Note: the PDK is modified. The flow below ran on ASAP7 with modified .lib files, in which the cells' delays, pin capacitances and power were randomly rescaled. The results are therefore not those of the original ASAP7. The other PDK files (.lef, .gds, wire RC) are unchanged.

### src/rtl/stage1_hazard_issue_pkg.sv
// -----------------------------------------------------------------------------
// bpf_defs: shared BPF encoding constants for the CPU pipeline.
//   - instruction field placement inside the 64-bit {code, jt, jf, k} word
//   - instruction class codes (code[2:0])
//   - encodings that decide which of A/X an instruction reads
//   - stage1 holding-register state type
// No ports (package).
// -----------------------------------------------------------------------------
package bpf_defs;

    localparam int INSTR_W  = 64;
    localparam int CODE_LSB = 48;
    localparam int CODE_W   = 16;

    localparam logic [2:0] BPF_LD   = 3'd0;
    localparam logic [2:0] BPF_LDX  = 3'd1;
    localparam logic [2:0] BPF_ST   = 3'd2;
    localparam logic [2:0] BPF_STX  = 3'd3;
    localparam logic [2:0] BPF_ALU  = 3'd4;
    localparam logic [2:0] BPF_JMP  = 3'd5;
    localparam logic [2:0] BPF_RET  = 3'd6;
    localparam logic [2:0] BPF_MISC = 3'd7;

    // code[7:5] addressing mode that indexes memory through X
    localparam logic [2:0] BPF_IND   = 3'b010;
    // code[7:4] jump op for the unconditional jump
    localparam logic [3:0] BPF_JA    = 4'h0;
    // code[4:3] return-value source selecting A
    localparam logic [1:0] BPF_RET_A = 2'b10;
    // code[7:3] MISC sub-ops
    localparam logic [4:0] BPF_TAX   = 5'b00000;
    localparam logic [4:0] BPF_TXA   = 5'b10000;

    typedef enum logic {
        ST_EMPTY = 1'b0,
        ST_HELD  = 1'b1
    } hold_state_t;

endpackage

### src/rtl/stage1_hazard_issue_if.sv
// -----------------------------------------------------------------------------
// stage1_hazard_issue_if: instruction path through stage1.
//   instr_in/pc_in/valid_in : instruction from stage0
//   ready                   : stage1 can accept this cycle
//   instr_out/pc_out/valid_out : instruction issued to stage2 (0 valid = bubble)
// modport slave  : the stage1 block
// modport master : the surrounding pipeline (stage0 producer / stage2 consumer)
// -----------------------------------------------------------------------------
interface stage1_hazard_issue_if
    import bpf_defs::*;
#(
    parameter int PC_W = 10
);
    logic [INSTR_W-1:0] instr_in;
    logic [PC_W-1:0]    pc_in;
    logic               valid_in;
    logic               ready;
    logic [INSTR_W-1:0] instr_out;
    logic [PC_W-1:0]    pc_out;
    logic               valid_out;

    modport slave (
        input  instr_in, pc_in, valid_in,
        output ready, instr_out, pc_out, valid_out
    );

    modport master (
        output instr_in, pc_in, valid_in,
        input  ready, instr_out, pc_out, valid_out
    );
endinterface

### src/rtl/stage1_hazard_issue_decode.sv
// -----------------------------------------------------------------------------
// bpf_reg_read_decode: combinational decode of which accumulator registers a
// BPF instruction reads.
//   code    in  16  instruction code field
//   reads_a out 1   instruction reads A
//   reads_x out 1   instruction reads X
// -----------------------------------------------------------------------------
module bpf_reg_read_decode
    import bpf_defs::*;
(
    input  logic [15:0] code,
    output logic        reads_a,
    output logic        reads_x
);
    logic unused_code_hi;
    logic is_ja;

    assign unused_code_hi = ^code[15:8];
    assign is_ja          = (code[7:4] == BPF_JA);

    always_comb begin
        reads_a = 1'b0;
        reads_x = 1'b0;
        case (code[2:0])
            BPF_LD:   reads_x = (code[7:5] == BPF_IND);
            BPF_LDX:  ;
            BPF_ST:   reads_a = 1'b1;
            BPF_STX:  reads_x = 1'b1;
            BPF_ALU: begin
                reads_a = 1'b1;
                reads_x = code[3];
            end
            BPF_JMP: begin
                reads_a = ~is_ja;
                reads_x = code[3] & ~is_ja;
            end
            BPF_RET:  reads_a = (code[4:3] == BPF_RET_A);
            default: begin
                reads_a = (code[7:3] == BPF_TAX);
                reads_x = (code[7:3] == BPF_TXA);
            end
        endcase
    end
endmodule

### src/rtl/stage1_hazard_issue.sv
// -----------------------------------------------------------------------------
// stage1_hazard_issue: holds one instruction from stage0 and issues it to
// stage2 only when no downstream stage (2, 2.5, 3) still has a pending write
// to a register the instruction reads; bubbles are inserted otherwise.
//   clk, rst        clock, asynchronous active-high reset
//   io (slave)      stage0 handshake in, registered issue to stage2 out
//   s2/s25/s3_A_en  valid-qualified pending writes of A per downstream stage
//   s2/s25/s3_X_en  valid-qualified pending writes of X per downstream stage
//   flush           taken branch: discard held and incoming instruction
//   stats_clr       synchronous clear of stall_cycles
//   stall_cycles    saturating count of hazard-stall cycles
// -----------------------------------------------------------------------------
module stage1_hazard_issue
    import bpf_defs::*;
#(
    parameter int PC_W  = 10,
    parameter int CNT_W = 32
)(
    input  logic              clk,
    input  logic              rst,
    stage1_hazard_issue_if.slave io,
    input  logic              s2_A_en,
    input  logic              s2_X_en,
    input  logic              s25_A_en,
    input  logic              s25_X_en,
    input  logic              s3_A_en,
    input  logic              s3_X_en,
    input  logic              flush,
    input  logic              stats_clr,
    output logic [CNT_W-1:0]  stall_cycles
);
    function automatic logic [CNT_W-1:0] sat_inc(input logic [CNT_W-1:0] v);
        return (&v) ? v : v + 1'b1;
    endfunction

    hold_state_t        state;
    logic [INSTR_W-1:0] hold_instr_p0;
    logic [PC_W-1:0]    hold_pc_p0;
    logic               hold_vld_p0;
    logic [INSTR_W-1:0] instr_p1;
    logic [PC_W-1:0]    pc_p1;
    logic               vld_p1;
    logic [CNT_W-1:0]   stall_cnt;

    logic reads_a, reads_x;
    logic hazard, issue, ready, accept;

    bpf_reg_read_decode u_decode (
        .code    (hold_instr_p0[CODE_LSB +: CODE_W]),
        .reads_a (reads_a),
        .reads_x (reads_x)
    );

    // Stage3 is included: its write only becomes visible to stage2 after the edge.
    assign hold_vld_p0 = (state == ST_HELD);
    assign hazard = (reads_a & (s2_A_en | s25_A_en | s3_A_en)) |
                    (reads_x & (s2_X_en | s25_X_en | s3_X_en));
    assign issue  = hold_vld_p0 & ~hazard & ~flush;
    assign ready  = ~hold_vld_p0 | issue | flush;
    assign accept = io.valid_in & ready & ~flush;

    // ---- stage p0: holding register (stage0 -> stage1) ----
    always_ff @(posedge clk or posedge rst) begin
        if (rst) begin
            state  <= ST_EMPTY;
            vld_p1 <= 1'b0;
        end else if (flush) begin
            state  <= ST_EMPTY;
            vld_p1 <= 1'b0;
        end else begin
            vld_p1 <= issue;
            case (state)
                ST_EMPTY: if (accept) state <= ST_HELD;
                default:  if (!accept && issue) state <= ST_EMPTY;
            endcase
        end
    end

    always_ff @(posedge clk) begin
        if (accept) begin
            hold_instr_p0 <= io.instr_in;
            hold_pc_p0    <= io.pc_in;
        end
    end

    // ---- stage p1: issue register (stage1 -> stage2) ----
    always_ff @(posedge clk or posedge rst) begin
        if (rst) begin
            instr_p1 <= '0;
            pc_p1    <= '0;
        end else if (issue) begin
            instr_p1 <= hold_instr_p0;
            pc_p1    <= hold_pc_p0;
        end
    end

    always_ff @(posedge clk or posedge rst) begin
        if (rst)
            stall_cnt <= '0;
        else if (stats_clr)
            stall_cnt <= '0;
        else if (hold_vld_p0 && hazard && !flush)
            stall_cnt <= sat_inc(stall_cnt);
    end

    assign io.ready     = ready;
    assign io.instr_out = instr_p1;
    assign io.pc_out    = pc_p1;
    assign io.valid_out = vld_p1;
    assign stall_cycles = stall_cnt;
endmodule

### src/flat_wrapper.sv
// flat-port wrapper written by rule: the top's interface ports become plain ports
module stage1_hazard_issue_flat import bpf_defs::*;
#(
    parameter int PC_W  = 10,
    parameter int CNT_W = 32
)
  (clk, rst, s2_A_en, s2_X_en, s25_A_en, s25_X_en, s3_A_en, s3_X_en, flush, stats_clr, stall_cycles, io_instr_in, io_pc_in, io_valid_in, io_ready, io_instr_out, io_pc_out, io_valid_out);
  stage1_hazard_issue_if #(.PC_W(PC_W)) io_i ();
  input  logic clk;
  input  logic rst;
  input  logic s2_A_en;
  input  logic s2_X_en;
  input  logic s25_A_en;
  input  logic s25_X_en;
  input  logic s3_A_en;
  input  logic s3_X_en;
  input  logic flush;
  input  logic stats_clr;
  output logic [CNT_W-1:0] stall_cycles;
  input wire logic [$bits(io_i.instr_in)-1:0] io_instr_in;
  input wire logic [$bits(io_i.pc_in)-1:0] io_pc_in;
  input wire logic [$bits(io_i.valid_in)-1:0] io_valid_in;
  output wire logic [$bits(io_i.ready)-1:0] io_ready;
  output wire logic [$bits(io_i.instr_out)-1:0] io_instr_out;
  output wire logic [$bits(io_i.pc_out)-1:0] io_pc_out;
  output wire logic [$bits(io_i.valid_out)-1:0] io_valid_out;
  assign io_i.instr_in = io_instr_in;
  assign io_i.pc_in = io_pc_in;
  assign io_i.valid_in = io_valid_in;
  assign io_ready = io_i.ready;
  assign io_instr_out = io_i.instr_out;
  assign io_pc_out = io_i.pc_out;
  assign io_valid_out = io_i.valid_out;
  stage1_hazard_issue #(.PC_W(PC_W), .CNT_W(CNT_W)) u_core (.clk(clk), .rst(rst), .io(io_i), .s2_A_en(s2_A_en), .s2_X_en(s2_X_en), .s25_A_en(s25_A_en), .s25_X_en(s25_X_en), .s3_A_en(s3_A_en), .s3_X_en(s3_X_en), .flush(flush), .stats_clr(stats_clr), .stall_cycles(stall_cycles));
endmodule
### config.mk
export PLATFORM = asap7
export DESIGN_NAME = stage1_hazard_issue_flat
export DESIGN_NICKNAME = d
export VERILOG_FILES = /design/src/rtl/stage1_hazard_issue_pkg.sv /design/src/rtl/stage1_hazard_issue_if.sv /design/src/rtl/stage1_hazard_issue_decode.sv /design/src/rtl/stage1_hazard_issue.sv /design/src/flat_wrapper.sv
export SDC_FILE = /design/constraint.sdc
export NUM_CORES = 1
export LEC_CHECK = 0
export BUFFER_PORTS_ARGS = -buffer_cell BUFx2_ASAP7_75t_R
export CORE_MARGIN = 3
export CORE_UTILIZATION = 60
export CORNER = TC
export CTS_BUF_LIST = BUFx4_ASAP7_75t_R BUFx8_ASAP7_75t_R BUFx16f_ASAP7_75t_R
export CTS_CLUSTER_DIAMETER = 30
export DETAILED_ROUTE_END_ITERATION = 8
export GPL_TIMING_DRIVEN = 0
export HOLD_SLACK_MARGIN = 15.0
export PLACE_DENSITY = 0.87
export SYNTH_ARGS = -nofsm -noshare
export SYNTH_HDL_FRONTEND = slang
export SYNTH_SLANG_ARGS = --single-unit
export TC_NLDM_LIB_FILES = /design/modified/asap7sc7p5t_AO_RVT_TT_nldm_211120.lib /design/modified/asap7sc7p5t_INVBUF_RVT_TT_nldm_220122.lib /design/modified/asap7sc7p5t_OA_RVT_TT_nldm_211120.lib /design/modified/asap7sc7p5t_SIMPLE_RVT_TT_nldm_211120.lib /design/modified/asap7sc7p5t_SEQ_RVT_TT_nldm_220123.lib
### constraint.sdc
# times in ps, capacitances in fF
create_clock -name clk -period 1570 [get_ports clk]
set_input_delay 78.5 -clock clk [delete_from_list [all_inputs] [get_ports clk]]
set_output_delay 78.5 -clock clk [all_outputs]
set_load 1 [all_outputs]
### asap7_excerpts/config.mk
# From asap7/config.mk (excerpt)
# A value set with ?= is a default, which the design's own settings replace.
export DONT_USE_CELLS          = *x1p*_ASAP7* *xp*_ASAP7*
export DONT_USE_CELLS          += SDF* ICG*
export IO_PLACER_H             ?= M4
export IO_PLACER_V             ?= M5
export PLACE_DENSITY ?= 0.60
export MIN_ROUTING_LAYER       ?= M2
export MIN_CLK_ROUTING_LAYER   ?= M4
export MAX_ROUTING_LAYER       ?= M7
### asap7_excerpts/tech.lef
# From asap7/lef/asap7_tech_1x_201209.lef (excerpt)
LAYER M2
  TYPE ROUTING ;
  DIRECTION HORIZONTAL ;
  WIDTH 0.018 ;
  PITCH 0.045 0.036 ;
END M2
LAYER M3
  TYPE ROUTING ;
  DIRECTION VERTICAL ;
  PITCH 0.036 ;
  WIDTH 0.018 ;
END M3
LAYER M4
  TYPE ROUTING ;
  DIRECTION HORIZONTAL ;
  PITCH 0.048 ;
  WIDTH 0.024 ;
END M4
LAYER M5
  TYPE ROUTING ;
  DIRECTION VERTICAL ;
  PITCH 0.048 ;
  WIDTH 0.024 ;
END M5
LAYER M6
  TYPE ROUTING ;
  DIRECTION HORIZONTAL ;
  PITCH 0.064 ;
  WIDTH 0.032 ;
END M6
LAYER M7
  TYPE ROUTING ;
  DIRECTION VERTICAL ;
  PITCH 0.064 ;
  WIDTH 0.032 ;
  TYPE ROUTING ;
  DIRECTION VERTICAL ;
END M7
# From asap7/lef/asap7sc7p5t_28_R_1x_220121a.lef (excerpt)
SITE asap7sc7p5t
  CLASS CORE ;
  SIZE 0.054 BY 0.270 ;
END asap7sc7p5t
### asap7_excerpts/setRC.tcl
# From asap7/setRC.tcl (excerpt)
# Resistance in kohm and capacitance in fF, per um of wire. Final timing uses extracted values instead.
set_layer_rc -layer M2 -resistance 4.62311E-02 -capacitance 1.84542E-01
set_layer_rc -layer M3 -resistance 3.63251E-02 -capacitance 1.53955E-01
set_layer_rc -layer M4 -resistance 2.03083E-02 -capacitance 1.89434E-01
set_layer_rc -layer M5 -resistance 1.93005E-02 -capacitance 1.71593E-01
set_layer_rc -layer M6 -resistance 1.18619E-02 -capacitance 1.76146E-01
set_layer_rc -layer M7 -resistance 1.25311E-02 -capacitance 1.47030E-01
set_wire_rc -signal -resistance 3.23151E-02 -capacitance 1.73323E-01
set_wire_rc -clock -resistance 5.13971E-02 -capacitance 1.44549E-01
### asap7_excerpts/modified/cells.lib
/* modified .lib (not the original values) */
/* An excerpt, not the whole library; the values are the modified ones that the flow read. Cells:
   for some kinds of gate, the type with the most instances after synthesis of run 1. Some cells of
   the worst setup path after synthesis of run 1 are included. Some of that path's arcs have their
   delay table, with only the index points near the path's slews and loads. Further tables are
   examples, with their first few index points only. Units and nominal conditions, the same in each
   file, are given once. Everything else is left out. */
/* /design/modified/asap7sc7p5t_AO_RVT_TT_nldm_211120.lib (modified) */
library (asap7sc7p5t_AO_RVT_TT_nldm_211120) {
  delay_model : table_lookup;
  capacitive_load_unit (1,ff);
  leakage_power_unit : "1pW";
  time_unit : "1ps";
  voltage_unit : "1V";
  nom_voltage : 0.7;
  lu_table_template (delay_template_7x7_x1) {
    variable_1 : input_net_transition;
    variable_2 : total_output_net_capacitance;
  }
  power_lut_template (power_template_7x7_x1) {
    variable_1 : input_transition_time;
    variable_2 : total_output_net_capacitance;
  }
  cell (AO21x1_ASAP7_75t_R) {
    area : 0.08748;
    leakage_power () {
      value : 61.8798;
    }
    pin (Y) {
      direction : output;
      function : "(A1 * A2) + (B)";
      max_capacitance : 46.08;
      timing () {
        related_pin : "A1";
        timing_sense : positive_unate;
        timing_type : combinational;
        cell_rise (delay_template_7x7_x1) {
          index_1 ("5, 10");
          index_2 ("0.72, 1.44");
          values ( \
            "12.9579, 15.5013", \
            "13.819, 16.361" \
          );
        }
      }
      internal_power () {
        related_pin : "B";
        when : "(!A1 * !A2)";
        rise_power (power_template_7x7_x1) {
          index_1 ("5, 10, 20");
          index_2 ("0.72, 1.44");
          values ( \
            "0.108147, 0.112485", \
            "0.103696, 0.107789", \
            "0.0993345, 0.102784" \
          );
        }
      }
    }
    pin (A1) {
      direction : input;
      capacitance : 0.611627;
    }
    pin (A2) {
      direction : input;
      capacitance : 0.627022;
    }
    pin (B) {
      direction : input;
      capacitance : 0.627811;
    }
  }
}
/* /design/modified/asap7sc7p5t_INVBUF_RVT_TT_nldm_220122.lib (modified) */
library (asap7sc7p5t_INVBUF_RVT_TT_nldm_211120) {
  lu_table_template (delay_template_7x7_x1) {
    variable_1 : input_net_transition;
    variable_2 : total_output_net_capacitance;
  }
  cell (BUFx2_ASAP7_75t_R) {
    area : 0.0729;
    leakage_power () {
      value : 76.3986;
    }
    pin (Y) {
      direction : output;
      function : "A";
      max_capacitance : 92.16;
    }
    pin (A) {
      direction : input;
      capacitance : 0.625106;
    }
  }
  cell (BUFx6f_ASAP7_75t_R) {
    area : 0.1458;
    pin (Y) {
      direction : output;
      function : "A";
      max_capacitance : 184.32;
      timing () {
        related_pin : "A";
        timing_sense : positive_unate;
        timing_type : combinational;
        cell_fall (delay_template_7x7_x1) {
          index_1 ("20, 40, 80");
          index_2 ("2.88, 5.76, 11.52");
          values ( \
            "26.3629, 29.1138, 33.7859", \
            "33.8194, 36.7069, 41.5412", \
            "44.1173, 47.2605, 52.2966" \
          );
        }
      }
    }
    pin (A) {
      direction : input;
      capacitance : 1.40736;
    }
  }
  cell (INVx1_ASAP7_75t_R) {
    area : 0.04374;
    leakage_power () {
      value : 31.7185;
    }
    pin (Y) {
      direction : output;
      function : "!A";
      max_capacitance : 46.08;
      timing () {
        related_pin : "A";
        timing_sense : negative_unate;
        timing_type : combinational;
        cell_rise (delay_template_7x7_x1) {
          index_1 ("5, 10");
          index_2 ("0.72, 1.44");
          values ( \
            "9.80815, 13.9746", \
            "12.3531, 16.4946" \
          );
        }
      }
    }
    pin (A) {
      direction : input;
      capacitance : 0.768711;
    }
  }
}
/* /design/modified/asap7sc7p5t_OA_RVT_TT_nldm_211120.lib (modified) */
library (asap7sc7p5t_OA_RVT_TT_nldm_211120) {
  lu_table_template (delay_template_7x7_x1) {
    variable_1 : input_net_transition;
    variable_2 : total_output_net_capacitance;
  }
  power_lut_template (power_template_7x7_x1) {
    variable_1 : input_transition_time;
    variable_2 : total_output_net_capacitance;
  }
  cell (OA211x2_ASAP7_75t_R) {
    area : 0.11664;
    leakage_power () {
      value : 117.25;
    }
    pin (Y) {
      direction : output;
      function : "(A1 * B * C) + (A2 * B * C)";
      max_capacitance : 92.16;
      internal_power () {
        related_pin : "C";
        when : "(!A1 * A2 * B)";
        rise_power (power_template_7x7_x1) {
          index_1 ("5, 10, 20");
          index_2 ("1.44, 2.88");
          values ( \
            "0.207994, 0.214826", \
            "0.205816, 0.212802", \
            "0.204264, 0.210714" \
          );
        }
      }
    }
    pin (A1) {
      direction : input;
      capacitance : 0.600353;
    }
    pin (A2) {
      direction : input;
      capacitance : 0.635797;
    }
    pin (B) {
      direction : input;
      capacitance : 0.484389;
    }
    pin (C) {
      direction : input;
      capacitance : 0.497478;
    }
  }
  cell (OAI21x1_ASAP7_75t_R) {
    area : 0.11664;
    pin (Y) {
      direction : output;
      function : "(!A1 * !A2) + (!B)";
      max_capacitance : 46.08;
      timing () {
        related_pin : "A2";
        timing_sense : negative_unate;
        timing_type : combinational;
        cell_rise (delay_template_7x7_x1) {
          index_1 ("20, 40");
          index_2 ("0.72, 1.44, 2.88");
          values ( \
            "18.2642, 22.1992, 29.4844", \
            "22.9245, 27.6214, 36.0017" \
          );
        }
      }
    }
    pin (A1) {
      direction : input;
      capacitance : 1.36825;
    }
    pin (A2) {
      direction : input;
      capacitance : 1.17157;
    }
    pin (B) {
      direction : input;
      capacitance : 1.53835;
    }
  }
}
/* /design/modified/asap7sc7p5t_SIMPLE_RVT_TT_nldm_211120.lib (modified) */
library (asap7sc7p5t_SIMPLE_RVT_TT_nldm_211120) {
  lu_table_template (delay_template_7x7_x1) {
    variable_1 : input_net_transition;
    variable_2 : total_output_net_capacitance;
  }
  cell (AND3x1_ASAP7_75t_R) {
    area : 0.08748;
    leakage_power () {
      value : 76.5776;
    }
    pin (Y) {
      direction : output;
      function : "(A * B * C)";
      max_capacitance : 46.08;
      timing () {
        related_pin : "A";
        timing_sense : positive_unate;
        timing_type : combinational;
        cell_rise (delay_template_7x7_x1) {
          index_1 ("5, 10");
          index_2 ("0.72, 1.44");
          values ( \
            "30.8835, 36.2167", \
            "32.7106, 38.1105" \
          );
        }
      }
    }
    pin (A) {
      direction : input;
      capacitance : 0.542575;
    }
    pin (B) {
      direction : input;
      capacitance : 0.508774;
    }
    pin (C) {
      direction : input;
      capacitance : 0.508107;
    }
  }
  cell (NAND2x1_ASAP7_75t_R) {
    area : 0.08748;
    leakage_power () {
      value : 41.9683;
    }
    pin (Y) {
      direction : output;
      function : "(!A) + (!B)";
      max_capacitance : 46.08;
      timing () {
        related_pin : "A";
        timing_sense : negative_unate;
        timing_type : combinational;
        cell_rise (delay_template_7x7_x1) {
          index_1 ("5, 10, 20");
          index_2 ("0.72, 1.44, 2.88");
          values ( \
            "11.4148, 14.6754, 21.0351", \
            "13.3018, 16.6694, 23.0078", \
            "17.3258, 20.63, 27.0469" \
          );
        }
      }
    }
    pin (A) {
      direction : input;
      capacitance : 0.92087;
    }
    pin (B) {
      direction : input;
      capacitance : 0.921008;
    }
  }
  cell (NOR2x1_ASAP7_75t_R) {
    area : 0.08748;
    leakage_power () {
      value : 68.1121;
    }
    pin (Y) {
      direction : output;
      function : "(!A * !B)";
      max_capacitance : 46.08;
      timing () {
        related_pin : "A";
        timing_sense : negative_unate;
        timing_type : combinational;
        cell_rise (delay_template_7x7_x1) {
          index_1 ("5, 10, 20");
          index_2 ("0.72, 1.44, 2.88");
          values ( \
            "12.155, 15.8294, 23.068", \
            "14.1242, 17.8276, 25.1039", \
            "17.2507, 21.3716, 28.687" \
          );
        }
      }
    }
    pin (A) {
      direction : input;
      capacitance : 1.26171;
    }
    pin (B) {
      direction : input;
      capacitance : 1.28165;
    }
  }
  cell (OR4x1_ASAP7_75t_R) {
    area : 0.10206;
    leakage_power () {
      value : 63.0671;
    }
    pin (Y) {
      direction : output;
      function : "(A) + (B) + (C) + (D)";
      max_capacitance : 46.08;
      timing () {
        related_pin : "C";
        timing_sense : positive_unate;
        timing_type : combinational;
        cell_fall (delay_template_7x7_x1) {
          index_1 ("5, 10, 20, 40");
          index_2 ("1.44, 2.88");
          values ( \
            "44.0407, 51.3184", \
            "45.2021, 52.4696", \
            "47.4426, 54.6904", \
            "51.6723, 58.9083" \
          );
        }
      }
      timing () {
        related_pin : "D";
        timing_sense : positive_unate;
        timing_type : combinational;
        cell_fall (delay_template_7x7_x1) {
          index_1 ("20, 40, 80, 160");
          index_2 ("0.72, 1.44");
          values ( \
            "43.5039, 47.9909", \
            "47.2573, 51.7312", \
            "52.644, 57.2578", \
            "60.2736, 65.1596" \
          );
        }
      }
    }
    pin (A) {
      direction : input;
      capacitance : 0.661754;
    }
    pin (B) {
      direction : input;
      capacitance : 0.612559;
    }
    pin (C) {
      direction : input;
      capacitance : 0.608032;
    }
    pin (D) {
      direction : input;
      capacitance : 0.629628;
    }
  }
  cell (TIEHIx1_ASAP7_75t_R) {
    area : 0.04374;
    leakage_power () {
      value : 0.885601;
    }
    pin (H) {
      direction : output;
      function : "1";
    }
  }
}
/* /design/modified/asap7sc7p5t_SEQ_RVT_TT_nldm_220123.lib (modified) */
library (asap7sc7p5t_SEQ_RVT_TT_nldm_220123) {
  lu_table_template (delay_template_7x7) {
    variable_1 : input_net_transition;
    variable_2 : total_output_net_capacitance;
  }
  power_lut_template (passive_power_template_7x1) {
    variable_1 : input_transition_time;
  }
  cell (DFFASRHQNx1_ASAP7_75t_R) {
    area : 0.37908;
    leakage_power () {
      value : 201.988;
    }
    pin (QN) {
      direction : output;
      function : "IQN";
      max_capacitance : 46.08;
      timing () {
        related_pin : "CLK";
        timing_sense : non_unate;
        timing_type : rising_edge;
        cell_fall (delay_template_7x7) {
          index_1 ("5, 10");
          index_2 ("2.88, 5.76");
          values ( \
            "58.478, 70.1614", \
            "59.9825, 71.6658" \
          );
        }
      }
    }
    pin (CLK) {
      direction : input;
      capacitance : 0.560108;
      internal_power () {
        when : "(!D * !RESETN * !SETN * !QN)";
        rise_power (passive_power_template_7x1) {
          index_1 ("5, 10");
          values ( \
            "0.424552, 0.419932" \
          );
        }
      }
    }
    pin (D) {
      direction : input;
      capacitance : 0.679632;
    }
    pin (RESETN) {
      direction : input;
      capacitance : 0.895146;
    }
    pin (SETN) {
      direction : input;
      capacitance : 1.30613;
    }
    ff (IQN,IQNN) {
      clear : "!SETN";
      clocked_on : "CLK";
      next_state : "!D";
      preset : "!RESETN";
    }
  }
}
# results with the modified .lib
# The excerpt's cells in the synthesized netlist of run 1
synth_cells_by_type:
  columns: ["cell", "count", "total_area_um2"]
  rows:
  - ["INVx1", 187, 8.179]
  - ["DFFASRHQNx1", 108, 40.941]
  - ["AO21x1", 99, 8.661]
  - ["OA211x2", 94, 10.964]
  - ["NAND2x1", 78, 6.823]
  - ["BUFx2", 65, 4.738]
  - ["OR4x1", 18, 1.837]
  - ["OAI21x1", 10, 1.166]
  - ["AND3x1", 9, 0.787]
  - ["NOR2x1", 6, 0.525]
  - ["BUFx6f", 2, 0.292]
  - ["TIEHIx1", 1, 0.044]
  - ["types not in the excerpt (20)", 223, 38.025]
  - ["total", 900, 122.982]

# Cell delays on the worst setup path before layout of run 1
# OpenSTA, ideal clock, no wires.
synth_launch:
  kind: "reg-to-reg"
  launch_clk_at_ps: 0.0
synth_path_arcs:
  columns: ["cell", "pins", "edges", "in_slew_ps", "fanout", "output_load_fF", "arc_delay_ps"]
  rows:
  - ["DFFASRHQNx1", "CLK->QN", "rise->fall", 0.0, 7, 5.33, 66.9]
  - ["OR5x1", "A->Y", "fall->fall", 46.8, 5, 3.70, 67.9]
  - ["OR4x1", "D->Y", "fall->fall", 40.7, 1, 1.41, 51.6]
  - ["BUFx6f", "A->Y", "fall->fall", 21.0, 7, 6.25, 29.9]
  - ["OR3x2", "B->Y", "fall->fall", 14.8, 4, 3.34, 46.0]
  - ["BUFx6f", "A->Y", "fall->fall", 23.3, 10, 7.75, 32.0]
  - ["OR4x1", "C->Y", "fall->fall", 17.1, 2, 1.81, 48.6]
  - ["OAI21x1", "A2->Y", "fall->rise", 23.9, 1, 0.48, 17.8]
  - ["OA211x2", "B->Y", "rise->rise", 27.5, 1, 0.68, 38.9]
synth_path_end:
  arrival_ps: 399.7
  required_time_ps: 1549.3
  slack_ps: 1149.6

# results with the modified .lib
==> out/qor.yml, run 1 <==
outcome: "completed"
root_buffer: "BUFx4"
yosys.area.top_type: "DFFASRHQNx1"
grt_pass1_vias: 9458
cts_tree: "done"
avgSynthCellArea_um2: 0.137
dr.pass1.iters: 4
fin_cells: 1495
setup_viol: 0
port_buffers: 191
power_density_nw_per_um2: 4860
slowest_stage: "BUFx2"
grt_max_degree: 31
tightest_slew_ps: 152
synthDistinctLibCells: 32
crit_family: "buffers and inverters"
drt_iter0_markers: 265
clk_latency_ps: 154
finalNetCount: 1463
drive_above_1_share_pct: 46.8
path_max_fanout: 10
postSynthCellCount: 900
dpl_worst_slack_ps: 1119
fin_crit_sh_pct: 38.7
wl_m4_um: 485
cts_setup_buffers: 0
cap_violations: 0
cpPeakStageDelay_ps: 63
synth_comb_area_leader: "compound AO/OA/AOI/OAI gates"
reg2reg_to: "u_core.stall_cycles[28]"
ctsResizeCount: 0
ys_warn_count: 1
cts_max_level: 4
crit_buf_inv: 4
synth.ff_latch_count: 182
m3_wirelength_um: 1660
wirelength_um: 3360
crit_path_end: "io_ready"
hpwlAfterDp_um: 2400
nFillCells: 824
final_hold_viol_count: 0
r2r_start: "u_core.stall_cycles[10]"
syn_area_um2: 123
rsz0062_at_grt: "no"
via_per_inst: 6.84
dpl.cell_count: 1306
r2r_cells: 8
tns_ps: 0
drc: 0
start_util_pct: 61.4
cpMostUsedCell: "BUFx2"
core-area_um2: 200
synth_compound_area_share_pct: 26.8
slew_violations: 0
worst_ep_arrival_time_ps: 529
clock_path_buffers: 2
drt-m2-wl_um: 1000
holdBufCountCts: 157
post-route-min-period_ps: 608
cts.sinks: 182
area_growth_pct: 34.1
wl_per_cell_um: 2.25
clkTransAtPathRegs_ps: 24
synthSimpleGateAreaFrac_pct: 11.6
min_path_type: "in2reg"
layout_setup_ws_ps: 962
ir_drop_mv: 2.23
fmax_mhz: 1650
via_count: 10200
yosys-top-cells-area: "DFFASRHQNx1, DFFHQNx1, OA211x2"
grt_util_all_layers_pct: 9.58
dieArea_um2: 413
drt.antenna.violating_nets: 0
ioPinCount: 193
min_from: "flush"
gp_congestion: 0.534
die_w_um: 20.3
grt_overflow: 0
rows: 52
path_class: "reg2out"
rrSetupSlack_ps: 1110
yosys.area_share.xor_xnor_pct: 0
cts_buffers: 17
crit_path_cell_trace: "INVx1 -> AND5x1 -> OA33x2 -> AO22x1 -> BUFx2 -> BUFx2 -> NAND2x1 -> BUFx2"
startpoint: "u_core.hold_instr_p0[48]"
worst_ep_required_time_ps: 1492
synth_top_area_share_pct: 33.3
n_antenna_cell: 0
worst_setup_path_end_kind: "primary output"
grt_pass1_wl_um: 5020
max_slew_margin_pct: 52.5
die_h_um: 20.3
p_leak_nw: 83.8
seq_area_frac_synth_pct: 50.8
cp.depth: 8
yosys.area_share.adder_pct: 0
crit_path_start_kind: "flop"
finClkSkew_ps: 16.3
## report_power, final
group / total (mW) / internal, mW / leakage (nW) / switching, mW
clock: 0.226 / 0.149 / 6.23 / 0.0761
sequential: 0.335 / 0.311 / 24.8 / 0.0233
combinational: 0.241 / 0.133 / 52.7 / 0.108
## synthesized netlist by cell type
| cell | count |
|---|---|
| INVx1 | 187 |
| DFFASRHQNx1 | 108 |
| AO21x1 | 99 |
| OA211x2 | 94 |
| OA21x2 | 85 |
| NAND2x1 | 78 |
| DFFHQNx1 | 74 |
| BUFx2 | 65 |
| OR4x1 | 18 |
| OR3x1 | 15 |
| OAI21x1 | 10 |
| AND3x1 | 9 |
| AOI211x1 | 8 |
| OR2x2 | 7 |
| AND2x2 | 6 |
| NOR2x1 | 6 |
| OR5x1 | 6 |
| AOI21x1 | 4 |
| NOR3x1 | 4 |
| AND3x2 | 2 |
| AO22x1 | 2 |
| AO31x2 | 2 |
| BUFx6f | 2 |
| AND4x1 | 1 |
| AND5x1 | 1 |
| AO221x1 | 1 |
| AOI221x1 | 1 |
| AOI22x1 | 1 |
| OA31x2 | 1 |
| OA33x2 | 1 |
| OR3x2 | 1 |
| TIEHIx1 | 1 |
## worst reg2reg max path, stage by stage, from the launching register on
cell and delay, ps:
DFFASRHQNx1 78, OR5x1 75, OR4x1 54, BUFx6f 31, OR3x2 49, BUFx6f 35, OR4x1 53, OAI21x1 20
OA211x2 41
## layout make-up
| cell class | count | area [µm²] | share of cell area, % |
|---|---|---|---|
| tie cells | 108 | 4.72 | 2.86 |
| well taps | 104 | 3.03 | 1.84 |
| multi-input cells | 463 | 47.2 | 28.6 |
| clock inverters | 13 | 2.19 | 1.33 |
| plain buffers | 67 | 5.03 | 3.05 |
| inverters | 187 | 8.21 | 4.98 |
| repair buffers | 352 | 26.4 | 16.0 |
| flip-flops and latches | 182 | 62.5 | 37.9 |
| clock buffers | 19 | 5.58 | 3.39 |
## stage by stage
stage / hold slack, ps / util [%] / power [mW] / instance area (µm²)
after global placement: 57.8 / 72.3 / 0.568 / 145
final: 18.6 / 82.4 / 0.801 / 165
after detailed placement: 57.9 / 72.8 / 0.572 / 146
after global routing: 16.3 / 82.4 / 0.819 / 165
after floorplan: 53.0 / - / 0.491 / 128
after CTS: 16.7 / 82.4 / 0.802 / 165
## worst min-delay path by stage
stage | end | cells past startpoint
floorplan | u_core.hold_instr_p0[55] | 1
global placement | u_core.hold_instr_p0[55] | 1
detailed placement | u_core.hold_instr_p0[55] | 1
CTS | u_core.hold_vld_p0 | 4
global route | u_core.hold_vld_p0 | 4
finish | u_core.hold_vld_p0 | 4
## logic make-up after synthesis
family          count (synthesis)
compound gates                309
buf+inv                       254
flops                         182
other cells                     1
simple gates                  154
## metal layers
layer  global-route usage (%)  vias up  share of wire, %
M1                          -     3818                 -
M2                       18.3     5412                30
M3                       20.1      844                49
M4                       4.67      153                14
M5                       3.52        0               6.3
M6                          0        0                 0
M7                          0        -                 0
## registers in the layout (all words and copies together) (netlist names)
signal / count
u_core.io.instr_out: 64
u_core.stall_cycles: 32
u_core.hold_pc_p0: 10
u_core.hold_instr_p0: 64
u_core.hold_vld_p0: 1
u_core.io.valid_out: 1
u_core.io.pc_out: 10
## cells in the final DEF, fill, tap and decap left out, types with 2 or more instances in the layout
cell type / Yosys / layout
AND2x2: 6 / 6
AND3x1: 9 / 9
AND3x2: 2 / 2
AO21x1: 99 / 99
AO22x1: 2 / 2
AO31x2: 2 / 2
AOI211x1: 8 / 8
AOI21x1: 4 / 4
BUFx12f: 0 / 2
BUFx16f: 0 / 17
BUFx2: 65 / 413
BUFx6f: 2 / 2
BUFx8: 0 / 2
DFFASRHQNx1: 108 / 108
DFFHQNx1: 74 / 74
INVx1: 187 / 186
INVx5: 0 / 4
INVx6: 0 / 2
INVx8: 0 / 3
NAND2x1: 78 / 78
NOR2x1: 6 / 6
NOR3x1: 4 / 4
OA211x2: 94 / 94
OA21x2: 85 / 85
OAI21x1: 10 / 10
OR2x2: 7 / 7
OR3x1: 15 / 15
OR4x1: 18 / 18
OR5x1: 6 / 6
TIEHIx1: 1 / 108
No activity file was read; power rests on OpenSTA's default activity.
==> run 2: changes to the inputs <==
ABC_AREA = 1   (was unset)
CORE_UTILIZATION = 51   (was 60)
PLACE_DENSITY = 0.79   (was 0.87)
clock period = 540 ps   (was 1570 ps; I/O delays follow)
# results with the modified .lib
==> out/qor.yml, run 2 <==
outcome: "completed"
yosys-top-cells-area: "DFFASRHQNx1, DFFHQNx1, AO21x1"
hpwlAfterDp_um: 2330  # -3.2%
fin_crit_sh_pct: 94.2
yosys.area.top_type: "DFFASRHQNx1"
worst_ep_required_time_ps: 513  # -979 ps
die_w_um: 21.5  # +5.7%
rows: 56  # +7.7%
gp_congestion: 0.547  # +2.4%
worst_setup_path_end_kind: "primary output"
ir_drop_mv: 5.43  # +140%
finish.instance_area_um2: 182  # +10%
core-area_um2: 234  # +17%
area_growth_pct: 48.8
finalNetCount: 1720  # +18%
fin_cells: 1760  # +18%
layout_setup_ws_ps: 31.5  # -931 ps
clock_path_buffers: 2  # unchanged
cpMostUsedCell: "NAND2x1"
tns_ps: 0  # unchanged
min_path_type: "in2reg"
via_count: 11000  # +7.9%
rsz0062_at_grt: "no"
finClkSkew_ps: 14.1  # -2.17 ps
grt_pass1_vias: 9706  # +2.6%
clkTransAtPathRegs_ps: 26  # +2 ps
slew_violations: 0  # unchanged
dr.pass1.iters: 4  # unchanged
cpPeakStageDelay_ps: 56  # -8 ps
start_util_pct: 52.4  # -9.1 points
async_flop_share_pct: 59.3  # unchanged
slowest_stage: "DFFHQNx1"
drc: 0  # unchanged
dieArea_um2: 462  # +12%
cts_buffers: 17  # unchanged
synth_common_cells: "INVx1, AO21x1, DFFASRHQNx1"
yosysMostFrequentCell: "INVx1"
seq_area_frac_synth_pct: 51.1  # +0.30 points
clk_latency_ps: 150  # -3 ps
crit_path_start_kind: "flop"
grt_util_all_layers_pct: 8.73  # -0.85 points
tightest_slew_ps: 176  # +23.9 ps
drive_above_1_share_pct: 47.6  # +0.77 points
ys_warn_count: 1  # unchanged
syn_area_um2: 122  # -0.58%
synth_top_area_share_pct: 33.5  # +0.19 points
path_max_fanout: 19  # +9
placement.cell_area_um2: 145  # -0.26%
cts_max_level: 4  # unchanged
max_slew_margin_pct: 45.0  # -7.5 points
port_buffers: 192  # +0.52%
avgSynthCellArea_um2: 0.133  # -2.6%
hold_slack_ps: 18.2  # -0.375 ps
dpl_worst_slack_ps: 122  # -997 ps
crit_path_cell_trace: "INVx2 -> NAND2x1 -> INVx1 -> AO21x1 -> NAND2x1 -> NAND2x1 -> AO21x1 -> BUFx3 -> BUFx3 -> BUFx2"
p_leak_nw: 88.0  # +5.1%
final_hold_viol_count: 0  # unchanged
cap_violations: 0  # unchanged
drt.antenna.violating_nets: 0  # unchanged
postSynthCellCount: 919  # +2.1%
wirelength_um: 3770  # +12%
crit_family: "buffers and inverters"
wl_per_cell_um: 2.14  # -4.7%
final_cell_mix: "BUFx2, INVx1, AO21x1, DFFASRHQNx1, TIEHIx1"
crit_buf_inv: 5  # +1
post-route-min-period_ps: 509
cts.sinks: 182  # unchanged
power_density_nw_per_um2: 12700  # +160%
cts_tree: "done"
ioPinCount: 193  # unchanged
synthDistinctLibCells: 29  # -9.4%
n_antenna_cell: 0  # unchanged
grt_overflow: 0  # unchanged
path_class: "reg2out"
via_per_inst: 6.27  # -8.4%
dpl.cell_count: 1333  # +2.1%
die_h_um: 21.5  # +5.7%
root_buffer: "BUFx4"
fmax_mhz: 1970
grt_pass1_wl_um: 5130  # +2.1%
finalPower_mw: 2.31  # +190%
grt_max_degree: 32  # +3.2%
synth.ff_latch_count: 182  # unchanged
setup_viol: 0  # unchanged
synthFlopType: "DFFASRHQNx1"
drt_iter0_markers: 317  # +20%
post-route-util_pct: 77.9  # -4.5 points
worst_ep_arrival_time_ps: 482  # -48 ps
mostFrequentLayoutCell: "BUFx2"
run 2: cell types whose count changed after synthesis, sizes merged, moves of 13 or more:
cell | previous run | this run
NOR2 | 6 | 21
OR4 | 18 | 0
AND3 | 11 | 84
AO21 | 99 | 182
AND2 | 6 | 82
NAND2 | 78 | 40
AOI21 | 4 | 40
OA211 | 94 | 0
OR3 | 16 | 0
BUF | 67 | 50
OA21 | 85 | 1
INV | 187 | 200
run 2: final timing paths:
check / start / end / slack, ps / cells past startpoint
worst min-delay path: s2_X_en / u_core.stall_cycles[19] / 18 / 9
max in group asynchronous: rst / u_core.io.instr_out[32] / 277 / 10
worst min register to register: u_core.stall_cycles[30] / u_core.stall_cycles[30] / 49 / 1
min in group asynchronous: rst / u_core.io.instr_out[4] / 40 / 8
worst max-delay path: u_core.hold_instr_p0[48] / io_ready / 31 / 10
worst max register to register: u_core.hold_instr_p0[48] / u_core.hold_instr_p0[41] / 64 / 14
run 2: report_power, final:
group          internal (mW)  total (mW)  switching (mW)
Clock                  0.418       0.644           0.226
Sequential             0.853       0.906          0.0526
Combinational          0.467       0.755           0.288
Total                   1.74        2.31           0.567
run 2: metal layers:
layer,vias up,wire length [µm],share of wire [%],track usage [%]
M1,4181,-,-,-
M2,5842,1120,30,16.4
M3,850,1920,51,18.3
M4,160,517,14,4.59
M5,0,214,5.7,3.30
M6,0,0,0,0
M7,-,0,0,0
run 2: logic make-up (layout without fill, tap and decap cells):
| group | count (synthesis) | after routing | share of synthesized area [%] |
|---|---|---|---|
| buffers and inverters | 250 | 872 | 10.5 |
| and+or+nand+nor | 244 | 244 | 18.8 |
| AOI/OAI and AO/OA | 232 | 232 | 18.3 |
| DFF | 182 | 182 | 51.1 |
| xor gates and xnor gates | 10 | 10 | 1.31 |
| other | 1 | 108 | 0.0358 |
run 2: worst min-delay path: stages:
cell and delay [ps]:
BUFx2 19, NOR3x1 18, AOI21x1 8, NAND2x1 10, AO21x1 16, BUFx3 30, AOI21x1 25, AO21x1 18
AOI21x1 6
run 2: area by class of cell:
class | instances | area, µm²
Buffer | 49 | 3.83
Clock buffer | 18 | 5.34
Clock inverter | 14 | 2.45
Fill cell | 988 | 51.6
Inverter | 200 | 8.95
Multi-Input combinational cell | 486 | 46.9
Sequential cell | 182 | 62.5
Tap cell | 112 | 3.27
Tie cell | 108 | 4.72
Timing Repair Buffer | 591 | 44.0
run 2: timing repair:
action	in CTS	in global routing
resized for setup	0	1
hold endpoints to repair	236	107
setup buffers	1	0
setup endpoints to repair	1	1
hold buffers	277	118
